The PDK used here is ASAP7 with modified .lib files: the timing, capacitance and power values were changed, while the .lef, .gds and wire RC files are unchanged. All results below are for the modified .lib, and differ from what the original PDK gives.

===== src/rtl/alu_req_arbiter_if.sv =====
// Bundle between two ALU command requesters and the shared execution units.
// REQn: the requester holds VALID with stable A/B/FUN until it sees READY; one
// operation transfers in each cycle where VALID && READY. RSPn: one-cycle VALID
// pulse with DATA, no backpressure. Unit side: one-cycle *_EN, UNIT_VALID completes.
interface alu_req_arbiter_if #(
    parameter int A_WIDTH   = 8,
    parameter int B_WIDTH   = 8,
    parameter int OUT_WIDTH = 16
);
    logic                 REQ0_VALID;
    logic [A_WIDTH-1:0]   REQ0_A;
    logic [B_WIDTH-1:0]   REQ0_B;
    logic [3:0]           REQ0_FUN;
    logic                 REQ0_READY;
    logic                 REQ1_VALID;
    logic [A_WIDTH-1:0]   REQ1_A;
    logic [B_WIDTH-1:0]   REQ1_B;
    logic [3:0]           REQ1_FUN;
    logic                 REQ1_READY;
    logic                 RSP0_VALID;
    logic [OUT_WIDTH-1:0] RSP0_DATA;
    logic                 RSP1_VALID;
    logic [OUT_WIDTH-1:0] RSP1_DATA;
    logic [A_WIDTH-1:0]   ALU_A;
    logic [B_WIDTH-1:0]   ALU_B;
    logic [1:0]           ALU_FUN;
    logic                 ARITH_EN;
    logic                 LOGIC_EN;
    logic                 CMP_EN;
    logic                 SHIFT_EN;
    logic [OUT_WIDTH-1:0] UNIT_OUT;
    logic                 UNIT_VALID;
    logic                 BUSY;
    logic                 ERR;

    modport slave (
        input  REQ0_VALID, REQ0_A, REQ0_B, REQ0_FUN,
        input  REQ1_VALID, REQ1_A, REQ1_B, REQ1_FUN,
        input  UNIT_OUT, UNIT_VALID,
        output REQ0_READY, REQ1_READY,
        output RSP0_VALID, RSP0_DATA, RSP1_VALID, RSP1_DATA,
        output ALU_A, ALU_B, ALU_FUN,
        output ARITH_EN, LOGIC_EN, CMP_EN, SHIFT_EN,
        output BUSY, ERR
    );

    modport master (
        output REQ0_VALID, REQ0_A, REQ0_B, REQ0_FUN,
        output REQ1_VALID, REQ1_A, REQ1_B, REQ1_FUN,
        output UNIT_OUT, UNIT_VALID,
        input  REQ0_READY, REQ1_READY,
        input  RSP0_VALID, RSP0_DATA, RSP1_VALID, RSP1_DATA,
        input  ALU_A, ALU_B, ALU_FUN,
        input  ARITH_EN, LOGIC_EN, CMP_EN, SHIFT_EN,
        input  BUSY, ERR
    );
endinterface


===== src/rtl/alu_req_arbiter.sv =====
// Round-robin scheduler sharing the ALU units between two requesters (IDLE/ISSUE/WAIT).
// Define ALU_TIMEOUT_EN to force completion with ERR after TIMEOUT silent WAIT cycles.
module alu_req_arbiter #(
    parameter int A_WIDTH   = 8,
    parameter int B_WIDTH   = 8,
    parameter int OUT_WIDTH = 16,
    parameter int TIMEOUT   = 8
) (
    input  logic             CLK,
    input  logic             RST,
    alu_req_arbiter_if.slave bus,
    output logic [1:0]       state_dbg
);
    localparam logic [1:0] IDLE  = 2'd0;
    localparam logic [1:0] ISSUE = 2'd1;
    localparam logic [1:0] WAIT  = 2'd2;

    logic [1:0]           state;
    logic                 last_grant;
    logic                 owner;
    logic                 grant0;
    logic                 grant1;
    logic [A_WIDTH-1:0]   a_q;
    logic [B_WIDTH-1:0]   b_q;
    logic [3:0]           fun_q;
    logic                 expire;
    logic                 done;
    logic [OUT_WIDTH-1:0] result;

    if (TIMEOUT < 1) begin : g_timeout_check
        $error("alu_req_arbiter: TIMEOUT must be at least 1");
    end

    // Contention goes to the port that did not own the previous operation.
    always_comb begin
        grant0 = 1'b0;
        grant1 = 1'b0;
        if (state == IDLE) begin
            if (bus.REQ0_VALID && bus.REQ1_VALID) begin
                grant0 = last_grant;
                grant1 = !last_grant;
            end else begin
                grant0 = bus.REQ0_VALID;
                grant1 = bus.REQ1_VALID;
            end
        end
    end

`ifdef ALU_TIMEOUT_EN
    localparam int CW = $clog2(TIMEOUT + 1);
    logic [CW-1:0] wait_cnt;

    // A UNIT_VALID arriving on the expiry cycle wins over the timeout.
    assign expire = (state == WAIT) && !bus.UNIT_VALID && (wait_cnt == CW'(TIMEOUT - 1));

    always_ff @(posedge CLK or negedge RST) begin
        if (!RST) begin
            wait_cnt <= '0;
        end else if ((state == WAIT) && !bus.UNIT_VALID && !expire) begin
            wait_cnt <= wait_cnt + CW'(1);
        end else begin
            wait_cnt <= '0;
        end
    end
`else
    assign expire = 1'b0;
`endif

    assign done   = (state == WAIT) && (bus.UNIT_VALID || expire);
    assign result = bus.UNIT_VALID ? bus.UNIT_OUT : '0;

    always_ff @(posedge CLK or negedge RST) begin
        if (!RST) begin
            state          <= IDLE;
            last_grant     <= 1'b1;
            owner          <= 1'b0;
            a_q            <= '0;
            b_q            <= '0;
            fun_q          <= '0;
            bus.RSP0_VALID <= 1'b0;
            bus.RSP0_DATA  <= '0;
            bus.RSP1_VALID <= 1'b0;
            bus.RSP1_DATA  <= '0;
            bus.ERR        <= 1'b0;
        end else begin
            bus.RSP0_VALID <= 1'b0;
            bus.RSP1_VALID <= 1'b0;
            bus.ERR        <= 1'b0;
            case (state)
                IDLE: begin
                    if (grant0 || grant1) begin
                        owner <= grant1;
                        a_q   <= grant1 ? bus.REQ1_A   : bus.REQ0_A;
                        b_q   <= grant1 ? bus.REQ1_B   : bus.REQ0_B;
                        fun_q <= grant1 ? bus.REQ1_FUN : bus.REQ0_FUN;
                        state <= ISSUE;
                    end
                end
                ISSUE: state <= WAIT;
                WAIT: begin
                    if (done) begin
                        if (owner) begin
                            bus.RSP1_VALID <= 1'b1;
                            bus.RSP1_DATA  <= result;
                        end else begin
                            bus.RSP0_VALID <= 1'b1;
                            bus.RSP0_DATA  <= result;
                        end
                        bus.ERR    <= expire;
                        last_grant <= owner;
                        state      <= IDLE;
                    end
                end
                default: state <= IDLE;
            endcase
        end
    end

    assign bus.REQ0_READY = grant0;
    assign bus.REQ1_READY = grant1;
    assign bus.ALU_A      = a_q;
    assign bus.ALU_B      = b_q;
    assign bus.ALU_FUN    = fun_q[1:0];
    assign bus.ARITH_EN   = (state == ISSUE) && (fun_q[3:2] == 2'b00);
    assign bus.LOGIC_EN   = (state == ISSUE) && (fun_q[3:2] == 2'b01);
    assign bus.CMP_EN     = (state == ISSUE) && (fun_q[3:2] == 2'b10);
    assign bus.SHIFT_EN   = (state == ISSUE) && (fun_q[3:2] == 2'b11);
    assign bus.BUSY       = (state != IDLE);
    assign state_dbg      = state;
endmodule


===== src/flat_wrapper.sv =====
// flat-port wrapper written by rule: the top's interface ports become plain ports
module alu_req_arbiter_flat 
#(
    parameter int A_WIDTH   = 8,
    parameter int B_WIDTH   = 8,
    parameter int OUT_WIDTH = 16,
    parameter int TIMEOUT   = 8
)
  (CLK, RST, state_dbg, bus_REQ0_VALID, bus_REQ0_A, bus_REQ0_B, bus_REQ0_FUN, bus_REQ1_VALID, bus_REQ1_A, bus_REQ1_B, bus_REQ1_FUN, bus_UNIT_OUT, bus_UNIT_VALID, bus_REQ0_READY, bus_REQ1_READY, bus_RSP0_VALID, bus_RSP0_DATA, bus_RSP1_VALID, bus_RSP1_DATA, bus_ALU_A, bus_ALU_B, bus_ALU_FUN, bus_ARITH_EN, bus_LOGIC_EN, bus_CMP_EN, bus_SHIFT_EN, bus_BUSY, bus_ERR);
  alu_req_arbiter_if #(.A_WIDTH(A_WIDTH), .B_WIDTH(B_WIDTH), .OUT_WIDTH(OUT_WIDTH)) bus_i ();
  input  logic CLK;
  input  logic RST;
  output logic [1:0] state_dbg;
  input wire logic [$bits(bus_i.REQ0_VALID)-1:0] bus_REQ0_VALID;
  input wire logic [$bits(bus_i.REQ0_A)-1:0] bus_REQ0_A;
  input wire logic [$bits(bus_i.REQ0_B)-1:0] bus_REQ0_B;
  input wire logic [$bits(bus_i.REQ0_FUN)-1:0] bus_REQ0_FUN;
  input wire logic [$bits(bus_i.REQ1_VALID)-1:0] bus_REQ1_VALID;
  input wire logic [$bits(bus_i.REQ1_A)-1:0] bus_REQ1_A;
  input wire logic [$bits(bus_i.REQ1_B)-1:0] bus_REQ1_B;
  input wire logic [$bits(bus_i.REQ1_FUN)-1:0] bus_REQ1_FUN;
  input wire logic [$bits(bus_i.UNIT_OUT)-1:0] bus_UNIT_OUT;
  input wire logic [$bits(bus_i.UNIT_VALID)-1:0] bus_UNIT_VALID;
  output wire logic [$bits(bus_i.REQ0_READY)-1:0] bus_REQ0_READY;
  output wire logic [$bits(bus_i.REQ1_READY)-1:0] bus_REQ1_READY;
  output wire logic [$bits(bus_i.RSP0_VALID)-1:0] bus_RSP0_VALID;
  output wire logic [$bits(bus_i.RSP0_DATA)-1:0] bus_RSP0_DATA;
  output wire logic [$bits(bus_i.RSP1_VALID)-1:0] bus_RSP1_VALID;
  output wire logic [$bits(bus_i.RSP1_DATA)-1:0] bus_RSP1_DATA;
  output wire logic [$bits(bus_i.ALU_A)-1:0] bus_ALU_A;
  output wire logic [$bits(bus_i.ALU_B)-1:0] bus_ALU_B;
  output wire logic [$bits(bus_i.ALU_FUN)-1:0] bus_ALU_FUN;
  output wire logic [$bits(bus_i.ARITH_EN)-1:0] bus_ARITH_EN;
  output wire logic [$bits(bus_i.LOGIC_EN)-1:0] bus_LOGIC_EN;
  output wire logic [$bits(bus_i.CMP_EN)-1:0] bus_CMP_EN;
  output wire logic [$bits(bus_i.SHIFT_EN)-1:0] bus_SHIFT_EN;
  output wire logic [$bits(bus_i.BUSY)-1:0] bus_BUSY;
  output wire logic [$bits(bus_i.ERR)-1:0] bus_ERR;
  assign bus_i.REQ0_VALID = bus_REQ0_VALID;
  assign bus_i.REQ0_A = bus_REQ0_A;
  assign bus_i.REQ0_B = bus_REQ0_B;
  assign bus_i.REQ0_FUN = bus_REQ0_FUN;
  assign bus_i.REQ1_VALID = bus_REQ1_VALID;
  assign bus_i.REQ1_A = bus_REQ1_A;
  assign bus_i.REQ1_B = bus_REQ1_B;
  assign bus_i.REQ1_FUN = bus_REQ1_FUN;
  assign bus_i.UNIT_OUT = bus_UNIT_OUT;
  assign bus_i.UNIT_VALID = bus_UNIT_VALID;
  assign bus_REQ0_READY = bus_i.REQ0_READY;
  assign bus_REQ1_READY = bus_i.REQ1_READY;
  assign bus_RSP0_VALID = bus_i.RSP0_VALID;
  assign bus_RSP0_DATA = bus_i.RSP0_DATA;
  assign bus_RSP1_VALID = bus_i.RSP1_VALID;
  assign bus_RSP1_DATA = bus_i.RSP1_DATA;
  assign bus_ALU_A = bus_i.ALU_A;
  assign bus_ALU_B = bus_i.ALU_B;
  assign bus_ALU_FUN = bus_i.ALU_FUN;
  assign bus_ARITH_EN = bus_i.ARITH_EN;
  assign bus_LOGIC_EN = bus_i.LOGIC_EN;
  assign bus_CMP_EN = bus_i.CMP_EN;
  assign bus_SHIFT_EN = bus_i.SHIFT_EN;
  assign bus_BUSY = bus_i.BUSY;
  assign bus_ERR = bus_i.ERR;
  alu_req_arbiter #(.A_WIDTH(A_WIDTH), .B_WIDTH(B_WIDTH), .OUT_WIDTH(OUT_WIDTH), .TIMEOUT(TIMEOUT)) u_core (.CLK(CLK), .RST(RST), .bus(bus_i), .state_dbg(state_dbg));
endmodule

===== config.mk =====
export PLATFORM = asap7
export DESIGN_NAME = alu_req_arbiter_flat
export DESIGN_NICKNAME = d
export VERILOG_FILES = /design/src/rtl/alu_req_arbiter_if.sv /design/src/rtl/alu_req_arbiter.sv /design/src/flat_wrapper.sv
export SDC_FILE = /design/constraint.sdc
export NUM_CORES = 1
export LEC_CHECK = 0
export BC_NLDM_LIB_FILES = /design/modified/asap7sc7p5t_AO_RVT_FF_nldm_211120.lib /design/modified/asap7sc7p5t_INVBUF_RVT_FF_nldm_220122.lib /design/modified/asap7sc7p5t_OA_RVT_FF_nldm_211120.lib /design/modified/asap7sc7p5t_SIMPLE_RVT_FF_nldm_211120.lib /design/modified/asap7sc7p5t_SEQ_RVT_FF_nldm_220123.lib
export BUFFER_PORTS_ARGS = -buffer_cell BUFx2_ASAP7_75t_R
export CAP_MARGIN = 5
export CORE_MARGIN = 1.2
export CORE_UTILIZATION = 45
export CORNER = BC
export CTS_BUF_LIST = BUFx8_ASAP7_75t_R
export DETAILED_ROUTE_END_ITERATION = 8
export PLACE_DENSITY = 0.77
export SYNTH_ARGS = -nofsm -noshare
export SYNTH_HDL_FRONTEND = slang
export SYNTH_SLANG_ARGS = --single-unit

===== constraint.sdc =====
# times in ps, capacitances in fF
create_clock -name CLK -period 260 [get_ports CLK]
set_input_delay 13 -clock CLK [delete_from_list [all_inputs] [get_ports CLK]]
set_output_delay 13 -clock CLK [all_outputs]
set_load 1 [all_outputs]

===== asap7_excerpts/config.mk =====
# From asap7/config.mk (excerpt)
# The design's config.mk overrides what is set with ?=.
export DONT_USE_CELLS          = *x1p*_ASAP7* *xp*_ASAP7*
export DONT_USE_CELLS          += SDF* ICG*
export IO_PLACER_H             ?= M4
export IO_PLACER_V             ?= M5
export MIN_ROUTING_LAYER       ?= M2
export MIN_CLK_ROUTING_LAYER   ?= M4
export MAX_ROUTING_LAYER       ?= M7

===== asap7_excerpts/tech.lef =====
# From asap7/lef/asap7_tech_1x_201209.lef (excerpt)
LAYER M2
  TYPE ROUTING ;
  DIRECTION HORIZONTAL ;
  WIDTH 0.018 ;
  PITCH 0.045 0.036 ;
END M2
LAYER M3
  TYPE ROUTING ;
  DIRECTION VERTICAL ;
  PITCH 0.036 ;
  WIDTH 0.018 ;
END M3
LAYER M4
  TYPE ROUTING ;
  DIRECTION HORIZONTAL ;
  PITCH 0.048 ;
  WIDTH 0.024 ;
END M4
LAYER M5
  TYPE ROUTING ;
  DIRECTION VERTICAL ;
  PITCH 0.048 ;
  WIDTH 0.024 ;
END M5
LAYER M6
  TYPE ROUTING ;
  DIRECTION HORIZONTAL ;
  PITCH 0.064 ;
  WIDTH 0.032 ;
END M6
LAYER M7
  TYPE ROUTING ;
  DIRECTION VERTICAL ;
  PITCH 0.064 ;
  WIDTH 0.032 ;
  TYPE ROUTING ;
  DIRECTION VERTICAL ;
END M7
# From asap7/lef/asap7sc7p5t_28_R_1x_220121a.lef (excerpt)
SITE asap7sc7p5t
  CLASS CORE ;
  SIZE 0.054 BY 0.270 ;
END asap7sc7p5t

===== asap7_excerpts/setRC.tcl =====
# From asap7/setRC.tcl (excerpt)
# Resistance in kohm and capacitance in fF, per um of wire. Final timing uses extracted values instead.
set_layer_rc -layer M2 -resistance 4.62311E-02 -capacitance 1.84542E-01
set_layer_rc -layer M3 -resistance 3.63251E-02 -capacitance 1.53955E-01
set_layer_rc -layer M4 -resistance 2.03083E-02 -capacitance 1.89434E-01
set_layer_rc -layer M5 -resistance 1.93005E-02 -capacitance 1.71593E-01
set_layer_rc -layer M6 -resistance 1.18619E-02 -capacitance 1.76146E-01
set_layer_rc -layer M7 -resistance 1.25311E-02 -capacitance 1.47030E-01
set_wire_rc -signal -resistance 3.23151E-02 -capacitance 1.73323E-01
set_wire_rc -clock -resistance 5.13971E-02 -capacitance 1.44549E-01

===== asap7_excerpts/modified/cells.lib =====
/* modified .lib (not the original values) */
/* An excerpt, not the whole library; the values are the modified ones that the flow read. It holds,
   for a selection of cell families, the type with the most instances after synthesis (run 1). Some
   cells of the worst setup path after layout (run 1) are included. Some of that path's arcs have
   their delay table, with only the index points near the path's slews and loads. Further tables are
   examples, with their first few index points only. Units and nominal conditions, the same in each
   file, are given once. Other cells, attributes and tables are omitted. */
/* /design/modified/asap7sc7p5t_AO_RVT_FF_nldm_211120.lib (modified) */
library (asap7sc7p5t_AO_RVT_FF_nldm_211120) {
  delay_model : table_lookup;
  capacitive_load_unit (1,ff);
  leakage_power_unit : "1pW";
  time_unit : "1ps";
  voltage_unit : "1V";
  nom_voltage : 0.77;
  lu_table_template (delay_template_7x7_x1) {
    variable_1 : input_net_transition;
    variable_2 : total_output_net_capacitance;
  }
  power_lut_template (power_template_7x7_x1) {
    variable_1 : input_transition_time;
    variable_2 : total_output_net_capacitance;
  }
  cell (AO21x1_ASAP7_75t_R) {
    area : 0.08748;
    leakage_power () {
      value : 47.5688;
    }
    pin (Y) {
      direction : output;
      function : "(A1 * A2) + (B)";
      max_capacitance : 46.08;
      timing () {
        related_pin : "A1";
        timing_sense : positive_unate;
        timing_type : combinational;
        cell_rise (delay_template_7x7_x1) {
          index_1 ("5, 10");
          index_2 ("0.72, 1.44, 2.88");
          values ( \
            "21.2885, 25.2158, 32.2501", \
            "22.8043, 26.738, 33.763" \
          );
        }
      }
      internal_power () {
        related_pin : "B";
        when : "(!A1 * !A2)";
        rise_power (power_template_7x7_x1) {
          index_1 ("5, 10");
          index_2 ("0.72, 1.44");
          values ( \
            "0.165669, 0.173463", \
            "0.157714, 0.164127" \
          );
        }
      }
    }
    pin (A1) {
      direction : input;
      capacitance : 0.626208;
    }
    pin (A2) {
      direction : input;
      capacitance : 0.640515;
    }
    pin (B) {
      direction : input;
      capacitance : 0.640808;
    }
  }
}
/* /design/modified/asap7sc7p5t_INVBUF_RVT_FF_nldm_220122.lib (modified) */
library (asap7sc7p5t_INVBUF_RVT_FF_nldm_211120) {
  lu_table_template (delay_template_7x7_x1) {
    variable_1 : input_net_transition;
    variable_2 : total_output_net_capacitance;
  }
  power_lut_template (power_template_7x7_x1) {
    variable_1 : input_transition_time;
    variable_2 : total_output_net_capacitance;
  }
  cell (BUFx2_ASAP7_75t_R) {
    area : 0.0729;
    leakage_power () {
      value : 46.9684;
    }
    pin (Y) {
      direction : output;
      function : "A";
      max_capacitance : 92.16;
    }
    pin (A) {
      direction : input;
      capacitance : 0.779007;
    }
  }
  cell (BUFx3_ASAP7_75t_R) {
    area : 0.08748;
    pin (Y) {
      direction : output;
      function : "A";
      max_capacitance : 92.16;
      timing () {
        related_pin : "A";
        timing_sense : positive_unate;
        timing_type : combinational;
        cell_rise (delay_template_7x7_x1) {
          index_1 ("10, 20");
          index_2 ("1.44, 2.88");
          values ( \
            "18.7728, 21.132", \
            "22.6305, 25.0178" \
          );
        }
        cell_fall (delay_template_7x7_x1) {
          index_1 ("10, 20, 40");
          index_2 ("2.88, 5.76, 11.52");
          values ( \
            "22.0231, 25.8979, 32.7613", \
            "26.4283, 30.3103, 37.192", \
            "33.1667, 37.2209, 44.2381" \
          );
        }
      }
    }
    pin (A) {
      direction : input;
      capacitance : 0.936243;
    }
  }
  cell (INVx1_ASAP7_75t_R) {
    area : 0.04374;
    leakage_power () {
      value : 21.8529;
    }
    pin (Y) {
      direction : output;
      function : "!A";
      max_capacitance : 46.08;
      internal_power () {
        related_pin : "A";
        rise_power (power_template_7x7_x1) {
          index_1 ("5, 10, 20");
          index_2 ("0.72, 1.44, 2.88");
          values ( \
            "0.171725, 0.176861, 0.181075", \
            "0.165342, 0.168433, 0.171562", \
            "0.167572, 0.16878, 0.169787" \
          );
        }
      }
    }
    pin (A) {
      direction : input;
      capacitance : 0.717902;
    }
  }
  cell (INVx4_ASAP7_75t_R) {
    area : 0.08748;
    pin (Y) {
      direction : output;
      function : "!A";
      max_capacitance : 184.32;
      timing () {
        related_pin : "A";
        timing_sense : negative_unate;
        timing_type : combinational;
        cell_rise (delay_template_7x7_x1) {
          index_1 ("5, 10, 20, 40");
          index_2 ("2.88, 5.76");
          values ( \
            "7.64941, 10.6719", \
            "9.81448, 13.3395", \
            "12.8854, 17.4932", \
            "17.0758, 23.1631" \
          );
        }
      }
    }
    pin (A) {
      direction : input;
      capacitance : 2.72297;
    }
  }
}
/* /design/modified/asap7sc7p5t_OA_RVT_FF_nldm_211120.lib (modified) */
library (asap7sc7p5t_OA_RVT_FF_nldm_211120) {
  lu_table_template (delay_template_7x7_x1) {
    variable_1 : input_net_transition;
    variable_2 : total_output_net_capacitance;
  }
  cell (OA211x2_ASAP7_75t_R) {
    area : 0.11664;
    leakage_power () {
      value : 40.6519;
    }
    pin (Y) {
      direction : output;
      function : "(A1 * B * C) + (A2 * B * C)";
      max_capacitance : 92.16;
      timing () {
        related_pin : "A1";
        timing_sense : positive_unate;
        timing_type : combinational;
        cell_rise (delay_template_7x7_x1) {
          index_1 ("5, 10, 20");
          index_2 ("1.44, 2.88");
          values ( \
            "27.877, 32.0306", \
            "29.9213, 33.9372", \
            "33.8574, 37.9708" \
          );
        }
      }
    }
    pin (A1) {
      direction : input;
      capacitance : 0.519519;
    }
    pin (A2) {
      direction : input;
      capacitance : 0.547602;
    }
    pin (B) {
      direction : input;
      capacitance : 0.419536;
    }
    pin (C) {
      direction : input;
      capacitance : 0.429371;
    }
  }
}
/* /design/modified/asap7sc7p5t_SIMPLE_RVT_FF_nldm_211120.lib (modified) */
library (asap7sc7p5t_SIMPLE_RVT_FF_nldm_250407) {
  lu_table_template (delay_template_7x7) {
    variable_1 : input_net_transition;
    variable_2 : total_output_net_capacitance;
  }
  cell (AND2x2_ASAP7_75t_R) {
    area : 0.08748;
    cell_leakage_power : 50.2642;
    leakage_power () {
      value : 50.2642;
    }
    pin (Y) {
      direction : output;
      function : "(A * B)";
      max_capacitance : 92.16;
    }
    pin (A) {
      direction : input;
      capacitance : 0.588148;
    }
    pin (B) {
      direction : input;
      capacitance : 0.600091;
    }
  }
  cell (AND2x4_ASAP7_75t_R) {
    area : 0.1458;
    pin (Y) {
      direction : output;
      function : "(A * B)";
      max_capacitance : 184.32;
      timing () {
        related_pin : "A";
        timing_sense : positive_unate;
        timing_type : combinational;
        cell_rise (delay_template_7x7) {
          index_1 ("10, 20");
          index_2 ("2.88, 5.76, 11.52");
          values ( \
            "21.49, 25.0386, 31.1653", \
            "23.9063, 27.4757, 33.6466" \
          );
        }
      }
    }
    pin (A) {
      direction : input;
      capacitance : 1.17342;
    }
    pin (B) {
      direction : input;
      capacitance : 1.13079;
    }
  }
  cell (AND3x1_ASAP7_75t_R) {
    area : 0.08748;
    pin (Y) {
      direction : output;
      function : "(A * B * C)";
      max_capacitance : 46.08;
      timing () {
        related_pin : "C";
        timing_sense : positive_unate;
        timing_type : combinational;
        cell_rise (delay_template_7x7) {
          index_1 ("10, 20");
          index_2 ("0.72, 1.44, 2.88");
          values ( \
            "25.2817, 28.9741, 35.2996", \
            "26.9837, 30.6885, 37.031" \
          );
        }
      }
    }
    pin (A) {
      direction : input;
      capacitance : 0.679455;
    }
    pin (B) {
      direction : input;
      capacitance : 0.636945;
    }
    pin (C) {
      direction : input;
      capacitance : 0.671234;
    }
  }
  cell (NAND2x1_ASAP7_75t_R) {
    area : 0.08748;
    cell_leakage_power : 35.0509;
    leakage_power () {
      value : 35.0509;
    }
    pin (Y) {
      direction : output;
      function : "(!A) + (!B)";
      max_capacitance : 46.08;
      timing () {
        related_pin : "A";
        timing_sense : negative_unate;
        timing_type : combinational;
        cell_rise (delay_template_7x7) {
          index_1 ("5, 10");
          index_2 ("0.72, 1.44, 2.88");
          values ( \
            "13.4936, 16.9775, 23.7498", \
            "16.3455, 19.8503, 26.6686" \
          );
        }
      }
    }
    pin (A) {
      direction : input;
      capacitance : 1.55373;
    }
    pin (B) {
      direction : input;
      capacitance : 1.55599;
    }
  }
  cell (NOR2x1_ASAP7_75t_R) {
    area : 0.08748;
    cell_leakage_power : 28.4412;
    leakage_power () {
      value : 28.4412;
    }
    pin (Y) {
      direction : output;
      function : "(!A * !B)";
      max_capacitance : 46.08;
      timing () {
        related_pin : "A";
        timing_sense : negative_unate;
        timing_type : combinational;
        cell_rise (delay_template_7x7) {
          index_1 ("5, 10");
          index_2 ("0.72, 1.44");
          values ( \
            "10.7085, 13.6899", \
            "12.632, 15.7086" \
          );
        }
      }
    }
    pin (A) {
      direction : input;
      capacitance : 1.39448;
    }
    pin (B) {
      direction : input;
      capacitance : 1.41336;
    }
  }
  cell (OR2x2_ASAP7_75t_R) {
    area : 0.08748;
    cell_leakage_power : 49.1275;
    leakage_power () {
      value : 49.1275;
    }
    pin (Y) {
      direction : output;
      function : "(A) + (B)";
      max_capacitance : 92.16;
      timing () {
        related_pin : "A";
        timing_sense : positive_unate;
        timing_type : combinational;
        cell_rise (delay_template_7x7) {
          index_1 ("5, 10, 20");
          index_2 ("1.44, 2.88");
          values ( \
            "13.7124, 15.9734", \
            "15.2106, 17.4659", \
            "18.0345, 20.2896" \
          );
        }
      }
    }
    pin (A) {
      direction : input;
      capacitance : 0.763578;
    }
    pin (B) {
      direction : input;
      capacitance : 0.760816;
    }
  }
  cell (TIEHIx1_ASAP7_75t_R) {
    area : 0.04374;
    cell_leakage_power : 0.371884;
    leakage_power () {
      value : 0.371884;
    }
    pin (H) {
      direction : output;
      function : "1";
    }
  }
}
/* /design/modified/asap7sc7p5t_SEQ_RVT_FF_nldm_220123.lib (modified) */
library (asap7sc7p5t_SEQ_RVT_FF_nldm_220123) {
  lu_table_template (delay_template_7x7) {
    variable_1 : input_net_transition;
    variable_2 : total_output_net_capacitance;
  }
  power_lut_template (passive_power_template_7x1) {
    variable_1 : input_transition_time;
  }
  cell (DFFASRHQNx1_ASAP7_75t_R) {
    area : 0.37908;
    leakage_power () {
      value : 123.936;
    }
    pin (QN) {
      direction : output;
      function : "IQN";
      max_capacitance : 46.08;
      timing () {
        related_pin : "CLK";
        timing_sense : non_unate;
        timing_type : rising_edge;
        cell_fall (delay_template_7x7) {
          index_1 ("10, 20, 40");
          index_2 ("2.88, 5.76");
          values ( \
            "64.2317, 77.0401", \
            "67.9618, 80.7709", \
            "73.4648, 86.2843" \
          );
        }
      }
    }
    pin (CLK) {
      direction : input;
      capacitance : 0.538373;
      internal_power () {
        when : "(!D * !RESETN * !SETN * !QN)";
        rise_power (passive_power_template_7x1) {
          index_1 ("5, 10, 20");
          values ( \
            "0.50844, 0.501083, 0.493957" \
          );
        }
      }
    }
    pin (D) {
      direction : input;
      capacitance : 0.667069;
    }
    pin (RESETN) {
      direction : input;
      capacitance : 0.859113;
    }
    pin (SETN) {
      direction : input;
      capacitance : 1.24597;
    }
    ff (IQN,IQNN) {
      clear : "!SETN";
      clocked_on : "CLK";
      next_state : "!D";
      preset : "!RESETN";
    }
  }
}

The following results are with the modified .lib, not the original.
# [Word level (Yosys, flattened, before mapping)]
# Index checks and enable logic that the tools add are counted.
[classes] n_mul=0 bitwise_logic=1 reduce_logical=16 shifts=0 n_div=0 order_cmp=0 n_eq_ne=7 add_sub_neg=0 mux=17
[op_table] op="$mux W16" n=1
[op_table] op="$mux W8" n=2
[op_table] op="$mux W1" n=10
[op_table] op="$eq A2 B2 Y1 const B" n=3
[op_table] op="$logic_and A1 B1 Y1" n=6
[op_table] op="$pmux W2 S3" n=1
[op_table] op="$reduce_and A2 Y1" n=3
[op_table] op="$reduce_and A3 Y1" n=2
[op_table] op="$eq A2 B1 Y1 const B" n=2
[op_table] op="$logic_not A2 Y1" n=2
[op_table] op="$mux W2" n=2
[op_table] op="$mux W4" n=1
[op_table] op="$ne A2 B1 Y1 const B" n=1
[op_table] op="$ne A2 B2 Y1 const B" n=1
[op_table] op="$reduce_bool A2 Y1" n=1
[op_table] op="$logic_not A1 Y1" n=1
[op_table] op="$logic_or A1 B1 Y1" n=1
[op_table] op="$not A1 Y1" n=1
[totals] latch_bits=0 mem_count=0 mem_bits_rw=0 out_inout_bits=62 inputBits=61 rom_bits=0 register_bits=58 elab_cells=51

# [Logic depth before layout (Yosys ltp)]
# Gate-level depths: netlist (run 1).
[logic_depth] depth_word=6 depth_mapped=6 ltp_nobuf=4

# [Worst setup path after synthesis (run 1)]
# Ideal clock, no wire load.
[synth_timing] path_kind="register to register" start="register u_core.state[1] (netlist: u_core.state_dbg[1])" end="register u_core.fun_q[3]" path_buffers=1 stages_incl_launch_ff=6 t_required_ps=239.9 t_arrival_ps=239.9 setup_ps=20.1 period_less_slack_ps=260.0 slack_ps=0.0 path_cell_list="DFFASRHQNx1 > AND2x4 > OAI21x1 > BUFx3 > NAND2x1 > OA211x2"
[synth_between] elab_chain_cells=4 word_cells_on_any_way=6 classes_between="mux (3); reduce/logical (3)"
[synth_lines] element="start: declaration" line_no="alu_req_arbiter.sv:18" text="logic [1:0] state;"
[synth_lines] element="start signal: assignment" line_no="alu_req_arbiter.sv:74" text="state <= IDLE;"
[synth_lines] element="start signal: assignment" line_no="alu_req_arbiter.sv:96" text="state <= ISSUE;"
[synth_lines] element="start signal: assignment" line_no="alu_req_arbiter.sv:99" text="ISSUE: state <= WAIT;"
[synth_lines] element="$logic_not A2 Y1 *" line_no="alu_req_arbiter.sv:38, alu_req_arbiter.sv:89"
[synth_lines] element="$mux W1" line_no="alu_req_arbiter.sv:38" text="if (state == IDLE) begin"
[synth_lines] element="$logic_or A1 B1 Y1" line_no="alu_req_arbiter.sv:91" text="if (grant0 || grant1) begin"
[synth_lines] element="$reduce_and A2 Y1 (no line)"
[synth_lines] element="end signal: assignment" line_no="alu_req_arbiter.sv:95" text="fun_q <= grant1 ? bus.REQ1_FUN : bus.REQ0_FUN;"
[synth_lines] element="end: declaration" line_no="alu_req_arbiter.sv:25" text="logic [3:0] fun_q;"
# Mark *: on every way between the ends. The rest lies on a longest branch, timed or not.
# A chain may end at the register's enable or synchronous reset.

# [Worst setup path in the final report (run 1)]
[layout_timing] start="register u_core.state[0] (netlist: u_core.state_dbg[0])" end="output port bus_CMP_EN"
[layout_between] elab_chain_cells=2
[layout_lines] element="$eq A2 B1 Y1" line_no="alu_req_arbiter.sv:126" text="assign bus.CMP_EN = (state == ISSUE) && (fun_q[3:2] == 2'b10);"
[layout_lines] element="$logic_and A1 B1 Y1" line_no="alu_req_arbiter.sv:126"
[layout_lines] element="end: declaration" line_no="flat_wrapper.sv:35" text="output wire logic [$bits(bus_i.CMP_EN)-1:0] bus_CMP_EN;"
# No other way between the ends.

# [Cells and area after synthesis (run 1), for the excerpt's cell types]
[synth_cell_usage] lib_cell="INVx1" n=61 total_area_um2=2.668
[synth_cell_usage] lib_cell="DFFASRHQNx1" n=58 total_area_um2=21.987
[synth_cell_usage] lib_cell="AO21x1" n=30 total_area_um2=2.624
[synth_cell_usage] lib_cell="NAND2x1" n=22 total_area_um2=1.925
[synth_cell_usage] lib_cell="OR2x2" n=22 total_area_um2=1.925
[synth_cell_usage] lib_cell="OA211x2" n=20 total_area_um2=2.333
[synth_cell_usage] lib_cell="AND2x2" n=16 total_area_um2=1.400
[synth_cell_usage] lib_cell="NOR2x1" n=15 total_area_um2=1.312
[synth_cell_usage] lib_cell="BUFx2" n=12 total_area_um2=0.875
[synth_cell_usage] lib_cell="AND3x1" n=5 total_area_um2=0.437
[synth_cell_usage] lib_cell="BUFx3" n=5 total_area_um2=0.437
[synth_cell_usage] lib_cell="AND2x4" n=1 total_area_um2=0.146
[synth_cell_usage] lib_cell="INVx4" n=1 total_area_um2=0.087
[synth_cell_usage] lib_cell="TIEHIx1" n=1 total_area_um2=0.044
[synth_cell_usage] lib_cell="other types (12)" n=36 total_area_um2=3.441
[synth_cell_usage] lib_cell="total" n=305 total_area_um2=41.640

# [Worst setup path after layout (run 1), arc by arc]
# With extracted wires. A load is pins plus wire; the timer also models wire resistance, so a delay can differ from the table's value at that load.
[layout_launch] path_kind="register to output" launch_clk_at_ps=60.3
[layout_arcs] lib_cell="DFFASRHQNx1" pins="CLK->QN" edge_in_out="rise->fall" input_wire_delay_ps=0.0 input_slew_ps=15.8 fanout=3 load_fF=2.94 arc_delay_ps=66.6
[layout_arcs] lib_cell="BUFx3" pins="A->Y" edge_in_out="fall->fall" input_wire_delay_ps=0.1 input_slew_ps=36.5 fanout=4 load_fF=5.07 arc_delay_ps=34.9
[layout_arcs] lib_cell="INVx4" pins="A->Y" edge_in_out="fall->rise" input_wire_delay_ps=0.4 input_slew_ps=18.5 fanout=4 load_fF=4.05 arc_delay_ps=14.1
[layout_arcs] lib_cell="AND2x4" pins="A->Y" edge_in_out="rise->rise" input_wire_delay_ps=0.3 input_slew_ps=17.4 fanout=4 load_fF=3.24 arc_delay_ps=23.6
[layout_arcs] lib_cell="AND3x1" pins="C->Y" edge_in_out="rise->rise" input_wire_delay_ps=0.4 input_slew_ps=13.2 fanout=1 load_fF=1.06 arc_delay_ps=27.5
[layout_arcs] lib_cell="BUFx3" pins="A->Y" edge_in_out="rise->rise" input_wire_delay_ps=0.1 input_slew_ps=16.7 fanout=1 load_fF=1.31 arc_delay_ps=21.1
[layout_path_end] t_arrival_ps=249.6 t_required_ps=247.0 slack_ps=-2.6

The following results are with the modified .lib, not the original.
==> parameters.txt, run 1 <==
Parameter                              Value

Global routing
  Global-route wire length before repair ... 1.64 mm
  All-layer global routing usage ... 8.56%
  Pin count of the biggest net entering global routing ... 27
  Congestion Overflow GR ... 0
  Number of global-route vias before repair ... 3453

Clock network
  Clock latency reported for the late side of the worst-skew pair ... 61 ps
  Number of clock buffers inserted by TritonCTS ... 9
  Clock transition time at the flip-flop clock pins of the worst setup and hold paths ... 17 ps
  # clock sinks ... 58
  H-tree lvl count ... 3
  Maximum clock insertion buffer count ... 2
  TritonCTS clock tree ... built
  CTS root buf ... BUFx8_ASAP7_75t_R

Logic synthesis
  Number of distinct library cells after synthesis ... 26
  Share of the synthesized area in the top cell type ... 52.8%
  Mean area per synthesized cell ... 0.137 um2
  Mapped Area ... 41.6 um2
  Seq cells post-synth ... 58
  Synth area leader ... DFFASRHQNx1_ASAP7_75t_R
  Synth warnings ... 1
  Post-synthesis cell count ... 305
  Post-synthesis sequential area ratio ... 52.8%
  Dominant cells by area after synthesis ... DFFASRHQNx1_ASAP7_75t_R 53%, INVx1_ASAP7_75t_R 6.4%, AO21x1_ASAP7_75t_R 6.3%

Detailed routing
  Final ANT Viol Nets ... 0
  Via count normalized by instance count ... 5.62
  Detail Route M3 WL ... 471 um
  M2 WL ... 365 um
  DRC viols ... 0
  Pre-Repair DR Iteration Count ... 3
  Number of vias in the routed layout ... 3611
  Average wire per standard cell ... 1.58 um
  Final wirelength ... 1.02 mm
  Initial DRC Count ... 115
  M4 wirelength from detailed routing ... 136 um

Timing
  Min cycle time layout ... 263 ps
  Final Cycle Share ... 101%
  Worst clock skew ... 2.76 ps
  Unrepaired setup endpoints after global routing ... true
  Slew @ Worst Pin ... 92.6 ps
  Final hold slack ... -0.107 ps
  F_max ... 3810 MHz
  Post-route setup TNS ... -9.07 ps
  Setup violators final ... 6
  Worst slew slack as a fraction of its limit ... 71.1%
  Final hold viol count ... 1
  Final Worst Setup Slack ... -2.59 ps
  Pins Over Slew Limit ... 0

Placed design
  Placer's final routability congestion estimate ... 0.532
  Pre-CTS setup slack ... 4.54 ps
  Half-perimeter wire length of the detailed placement result ... 714 um
  Number of cells in the design after placement ... 549
  Port bufs ... 121

Finish
  Antenna diode count ... 0
  Most frequent cells in the layout ... 191 x BUFx2_ASAP7_75t_R, 60 x INVx1_ASAP7_75t_R, 58 x DFFASRHQNx1_ASAP7_75t_R, 58 x TIEHIx1_ASAP7_75t_R, 30 x AO21x1_ASAP7_75t_R
  Total area of multi-input combinational cells ... 15.2 um2
  Final nets ... 628
  Layout overhead on the synthesized area ... 52.0%
  Fill count ... 435
  Final cell count without fillers ... 642
  Fraction of final layout cells sized beyond drive strength 1 ... 52.1%
  Reg area ... 22.0 um2
  Post-route core utilization ... 70.1%
  Most common cell after layout, fill and taps aside ... BUFx2_ASAP7_75t_R

Setup path
  Required arrival time at the worst endpoint ... 247 ps
  Data arrival at the endpoint of the critical path ... 250 ps
  Crit Path Class ... reg2out
  Launching element type of the critical path ... flop
  Crit path buffers/inverters ... 3
  Critical Path, Cell by Cell ... BUFx3 > INVx4 > AND2x4 > AND3x1 > BUFx3
  Most numerous cell on the critical path ... BUFx3_ASAP7_75t_R
  Cell type group with the largest total delay on the critical path ... buffers and inverters
  Kind of end point of the critical path ... primary output
  Critical-path cell with the highest stage delay ... DFFASRHQNx1_ASAP7_75t_R
  Max FO, Critical Path ... 4
  Slowest Stage Delay on Critical Path ... 67 ps
  Reg2reg setup slack ... -2 ps

Floorplanning
  Width of the die ... 12.0 um
  Initial core utilization ... 46.1%
  Top-level port count ... 123
  Number of rows created at floorplan ... 35
  Placeable core region ... 90.3 um2
  Total die area ... 144 um2
  Die height ... 12.0 um

Job
  Number of maximum-capacitance constraint violations ... 0

Power and ir drop
  IR drop worst, VDD ... 10100 uV
  Power per Cell Area ... 38100 mW/mm2
  Leak pwr ... 18.2 nW

Outcome
  Violated checks ... hold timing, setup timing
  Status ... finished, violations left

Min path
  Kind of path behind the tightest hold check ... in2async
==> Yosys cell counts <==
library cell,count
OR4x2_ASAP7_75t_R,1
AND3x1_ASAP7_75t_R,5
NAND2x1_ASAP7_75t_R,22
TIELOx1_ASAP7_75t_R,1
AND4x1_ASAP7_75t_R,1
INVx2_ASAP7_75t_R,2
BUFx3_ASAP7_75t_R,5
TIEHIx1_ASAP7_75t_R,1
DFFASRHQNx1_ASAP7_75t_R,58
OA21x2_ASAP7_75t_R,2
OR2x2_ASAP7_75t_R,22
INVx1_ASAP7_75t_R,61
AND2x2_ASAP7_75t_R,16
AND2x4_ASAP7_75t_R,1
AO21x2_ASAP7_75t_R,1
OR3x1_ASAP7_75t_R,21
AO21x1_ASAP7_75t_R,30
OA211x2_ASAP7_75t_R,20
INVx4_ASAP7_75t_R,1
NOR2x1_ASAP7_75t_R,15
AOI21x1_ASAP7_75t_R,1
BUFx2_ASAP7_75t_R,12
BUFx6f_ASAP7_75t_R,2
OAI21x1_ASAP7_75t_R,2
AOI211x1_ASAP7_75t_R,1
OR4x1_ASAP7_75t_R,1
==> cell families after synthesis <==
group                  share of synthesized area [%]
AOI/OAI and AO/OA                               13.9
buffers and inverters                           10.7
DFF                                             52.8
other                                          0.210
and+or+nand+nor                                 22.3
==> path summary, 6_finish.rpt <==
check / to / startpoint / cells after the start
max: bus_CMP_EN / u_core.state_dbg[0]$_DFFE_PN0P_ / 5
min: u_core.bus.RSP0_DATA[4]$_DFFE_PN0P_ / RST / 3
max reg2reg: u_core.bus.RSP0_DATA[8]$_DFFE_PN0P_ / u_core.state_dbg[1]$_DFFE_PN0P_ / 6
min reg2reg: u_core.last_grant$_DFFE_PN1P_ / u_core.last_grant$_DFFE_PN1P_ / 1
max in group asynchronous: u_core.last_grant$_DFFE_PN1P_ / RST / 3
min in group CLK: u_core.bus.RSP0_DATA[8]$_DFFE_PN0P_ / bus_UNIT_OUT[8] / 3
==> registers in the layout, indices dropped and copies added (netlist names) <==
signal,cells
u_core.bus.RSP0_DATA,16
u_core.bus.RSP1_DATA,16
u_core.bus.ALU_A,8
u_core.bus.ALU_B,8
u_core.fun_q,4
u_core.state_dbg,2
u_core.bus.RSP0_VALID,1
u_core.bus.RSP1_VALID,1
u_core.last_grant,1
u_core.owner,1
==> where the power goes <==
group | switching, mW | internal (mW) | leakage [nW]
clock | 0.157 | 0.175 | 1.06
combinational | 0.463 | 0.616 | 12.7
sequential | 0.130 | 0.871 | 4.42
==> routing by layer <==
| metal | track usage, % | part of all wire (%) |
|---|---|---|
| M2 | 18.3 | 36 |
| M3 | 16.3 | 46 |
| M4 | 4.38 | 13 |
| M5 | 3.29 | 4.3 |
| M6 | 0 | 0 |
| M7 | 0 | 0 |
==> tightest hold or removal path, stage by stage <==
cell               delay (ps)
BUFx2_ASAP7_75t_R          15
BUFx2_ASAP7_75t_R          25
BUFx3_ASAP7_75t_R          39
==> layout make-up <==
class                           count  area share, %
Tap cell                           70           3.22
Tie cell                           59           4.08
Clock buffer                       10           2.76
Timing Repair Buffer              213           25.8
Inverter                           64           4.61
Clock inverter                      6          0.783
Sequential cell                    58           34.7
Multi-Input combinational cell    162           24.0
==> metrics by stage <==
stage                     instance area, um2  total power, mW
after floorplan                         44.1             1.75
after global placement                  55.0             2.03
after detailed placement                55.0             2.04
after CTS                               63.0             2.40
after global routing                    63.3             2.48
final                                   63.3             2.41
==> timing repair <==
item / 4_1_cts / 5_1_grt
pin swaps: 1 / 0
hold buffers: 72 / 1
resized for setup: 10 / 5
setup buffers: 2 / 0
hold endpoints to repair: 69 / 1
setup endpoints to repair: 4 / 22
cloned: 1 / 1
No activity file was read; power rests on OpenSTA's default activity.
==> run 2: changes to the inputs <==
--- a/config.mk
+++ b/config.mk
@@ -14,6 +14,7 @@
 export CTS_BUF_LIST = BUFx8_ASAP7_75t_R
 export DETAILED_ROUTE_END_ITERATION = 8
 export PLACE_DENSITY = 0.77
+export SETUP_SLACK_MARGIN = 20.0
 export SYNTH_ARGS = -nofsm -noshare
 export SYNTH_HDL_FRONTEND = slang
 export SYNTH_SLANG_ARGS = --single-unit
The following results are with the modified .lib, not the original.
==> run 2 against run 1 <==
  * Die area unchanged
  * Sequential power about the same
  * Clock skew increased by 0.41 ps
  * Critical path depth increased by 1
  * Sequential share of layout area decreased by 1.7 points
  * Worst setup slack got worse by 2.4 ps
  * Combinational power increased by 14%
  * Largest power group unchanged
  * Highest routed layer unchanged
  * Critical path type is now reg2reg
  * Clock power increased by 9.9%
  * The flow finishes with violations (setup timing)
  * Non-clock buffer count increased by 6
  * Final cell count increased by 1.1%
  * First-iteration DRC count decreased by 38%
==> parameters.txt, run 2 (synthesis gave the netlist of run 1 again) <==
Parameter                              Value

Outcome
  Status ... finished, violations left
  Violated checks ... setup timing

Detailed routing
  Via count normalized by instance count ... 5.71
  Detail Route M3 WL ... 541 um
  M4 wirelength from detailed routing ... 123 um
  Average wire per standard cell ... 1.69 um
  Pre-Repair DR Iteration Count ... 3
  DRC viols ... 0
  Final wirelength ... 1.10 mm
  Number of vias in the routed layout ... 3704
  Final ANT Viol Nets ... 0
  M2 WL ... 388 um
  Initial DRC Count ... 71

Setup path
  Launching element type of the critical path ... flop
  Terminus of the critical flop-to-flop path ... u_core.bus.RSP1_DATA[6]$_DFFE_PN0P_
  Kind of end point of the critical path ... flop
  Reg2reg setup slack ... -5 ps
  CP startpoint ... u_core.state_dbg[1]$_DFFE_PN0P_
  Reg-to-reg startpoint ... u_core.state_dbg[1]$_DFFE_PN0P_
  Crit Path Class ... reg2reg
  Max FO, Critical Path ... 6
  Cell depth of the worst flop-to-flop path ... 6
  Data arrival at the endpoint of the critical path ... 318 ps
  Required arrival time at the worst endpoint ... 313 ps

Clock network
  Clock transition time at the flip-flop clock pins of the worst setup and hold paths ... 15 ps
  Number of clock buffers inserted by TritonCTS ... 9
  Clock latency reported for the late side of the worst-skew pair ... 61 ps
  Maximum clock insertion buffer count ... 2
  # clock sinks ... 58
  CTS root buf ... BUFx8_ASAP7_75t_R
  H-tree lvl count ... 3
  TritonCTS clock tree ... built

Finish
  Layout overhead on the synthesized area ... 59.8%
  Final nets ... 636
  Final cell count without fillers ... 649
  Final instance area ... 66.5 um2
  Most common cell after layout, fill and taps aside ... BUFx2_ASAP7_75t_R
  Fill count ... 445
  Antenna diode count ... 0
  Most frequent cells in the layout ... 185 x BUFx2_ASAP7_75t_R, 58 x INVx1_ASAP7_75t_R, 58 x DFFASRHQNx1_ASAP7_75t_R, 58 x TIEHIx1_ASAP7_75t_R, 30 x AO21x1_ASAP7_75t_R
  Largest registers ... u_core.bus.RSP0_DATA: 16 flops, u_core.bus.RSP1_DATA: 16 flops
  Fraction of final layout cells sized beyond drive strength 1 ... 55.1%

Min path
  Worst Hold Path Cells ... 3
  Hold path startpoint ... bus_REQ1_B[1]
  Kind of path behind the tightest hold check ... in2reg
  Capture endpoint of the worst hold path ... u_core.bus.ALU_B[1]$_DFFE_PN0P_

Timing
  Final hold viol count ... 0
  Pins Over Slew Limit ... 0
  Final hold slack ... 0.894 ps
  Post-route setup TNS ... -106 ps
  Setup violators final ... 31
  Min cycle time layout ... 265 ps
  Slew @ Worst Pin ... 87.2 ps
  F_max ... 3770 MHz
  Worst slew slack as a fraction of its limit ... 72.8%
  Final Worst Setup Slack ... -5.00 ps
  Unrepaired setup endpoints after global routing ... true
  Final Cycle Share ... 102%
  Worst clock skew ... 3.18 ps

Global routing
  Global-route wire length before repair ... 1.74 mm
  All-layer global routing usage ... 9.17%
  Number of global-route vias before repair ... 3569
  Congestion Overflow GR ... 0
  Pin count of the biggest net entering global routing ... 25

Placed design
  Half-perimeter wire length of the detailed placement result ... 702 um
  Placer's final routability congestion estimate ... 0.534
  Number of cells in the design after placement ... 546
  Dpl cell area ... 55.4 um2
  Port bufs ... 121

Job
  Number of maximum-capacitance constraint violations ... 0

Power and ir drop
  IR drop worst, VDD ... 9600 uV
  Power per Cell Area ... 39300 mW/mm2
  Total internal power ... 1.81 mW
  Power share of the combinational group ... 47.0%
  Leak pwr ... 20.5 nW
  Sequential group share of total power ... 39.0%
  Fraction of power consumed by the clock network ... 14.0%
  Sw Pwr ... 0.798 mW
  Switching part of the total power ... 30.5%

Floorplanning
  Die height ... 12.0 um
  Total die area ... 144 um2
  Number of rows created at floorplan ... 35
  Initial core utilization ... 46.1%
  Width of the die ... 12.0 um
  Top-level port count ... 123
  Placeable core region ... 90.3 um2
[run 2: cell types whose count changed in the layout (fill, tap and decap cells not counted), sizes merged]
cell	change
INV	-4
BUF	+10
OAI21	+1
[run 2: layout make-up]
class | count | area, um2 | share of cell area, %
Tap cell | 70 | 2.04 | 3.07
Clock buffer | 14 | 2.45 | 3.68
Multi-Input combinational cell | 163 | 16.9 | 25.4
Sequential cell | 58 | 22.0 | 33.0
Timing Repair Buffer | 219 | 17.4 | 26.1
Clock inverter | 1 | 0.0729 | 0.110
Timing Repair inverter | 1 | 0.0875 | 0.131
Tie cell | 59 | 2.58 | 3.88
Inverter | 64 | 3.00 | 4.51
[run 2: repair_timing]
item | in CTS | in global routing
setup buffers | 5 | 3
pin swaps | 10 | 3
endpoints found under the setup margin | 59 | 60
gates resized for setup | 47 | 9
hold buffers | 61 | 6
gates cloned | 12 | 1
endpoints found under the hold margin | 72 | 6
[run 2: critical path, stage by stage, from the launching register on]
cell and delay [ps]:
DFFASRHQNx1_ASAP7_75t_R 60, BUFx3_ASAP7_75t_R 34, BUFx3_ASAP7_75t_R 25, OR4x2_ASAP7_75t_R 47, BUFx6f_ASAP7_75t_R 35, AND2x4_ASAP7_75t_R 25, AO21x1_ASAP7_75t_R 28
[run 2: worst max-delay path by stage]
stage | end
after global routing | u_core.bus.ALU_A[0]$_DFFE_PN0P_
after floorplan | u_core.bus.ALU_B[5]$_DFFE_PN0P_
after CTS | u_core.bus.ALU_B[1]$_DFFE_PN0P_
final | u_core.bus.RSP1_DATA[6]$_DFFE_PN0P_
after detailed placement | u_core.bus.ALU_A[2]$_DFFE_PN0P_
after global placement | u_core.bus.ALU_B[2]$_DFFE_PN0P_
[run 2: metrics by stage]
| stage | total power, mW | util [%] | worst slack [ps] |
|---|---|---|---|
| 2_1_floorplan | 1.80 | - | 6.64 |
| 3_3_place_gp | 2.05 | 61.3 | 3.25 |
| 3_5_place_dp | 2.06 | 61.3 | -1.78 |
| 4_1_cts | 2.57 | 72.3 | -2.38 |
| 5_1_grt | 2.69 | 73.7 | -10.9 |
| 6_report | 2.61 | 73.7 | -5.00 |
[run 2: routing by layer]
metal | vias up | track usage, % | part of all wire [%]
M1 | 1425 | - | -
M6 | 0 | 0 | 0
M2 | 1971 | 19.1 | 35
M3 | 252 | 18.4 | 49
M7 | - | 0 | 0
M4 | 56 | 4.68 | 11
M5 | 0 | 2.82 | 4.0
[run 2: power by group through the flow]
stage	logic (mW)	clock network, mW	registers (mW)
3_5_place_dp	1.03	0	1.03
6_report	1.23	0.366	1.02
3_3_place_gp	1.02	0	1.03
4_1_cts	1.19	0.366	1.01
5_1_grt	1.28	0.378	1.03
2_1_floorplan	0.787	0	1.02
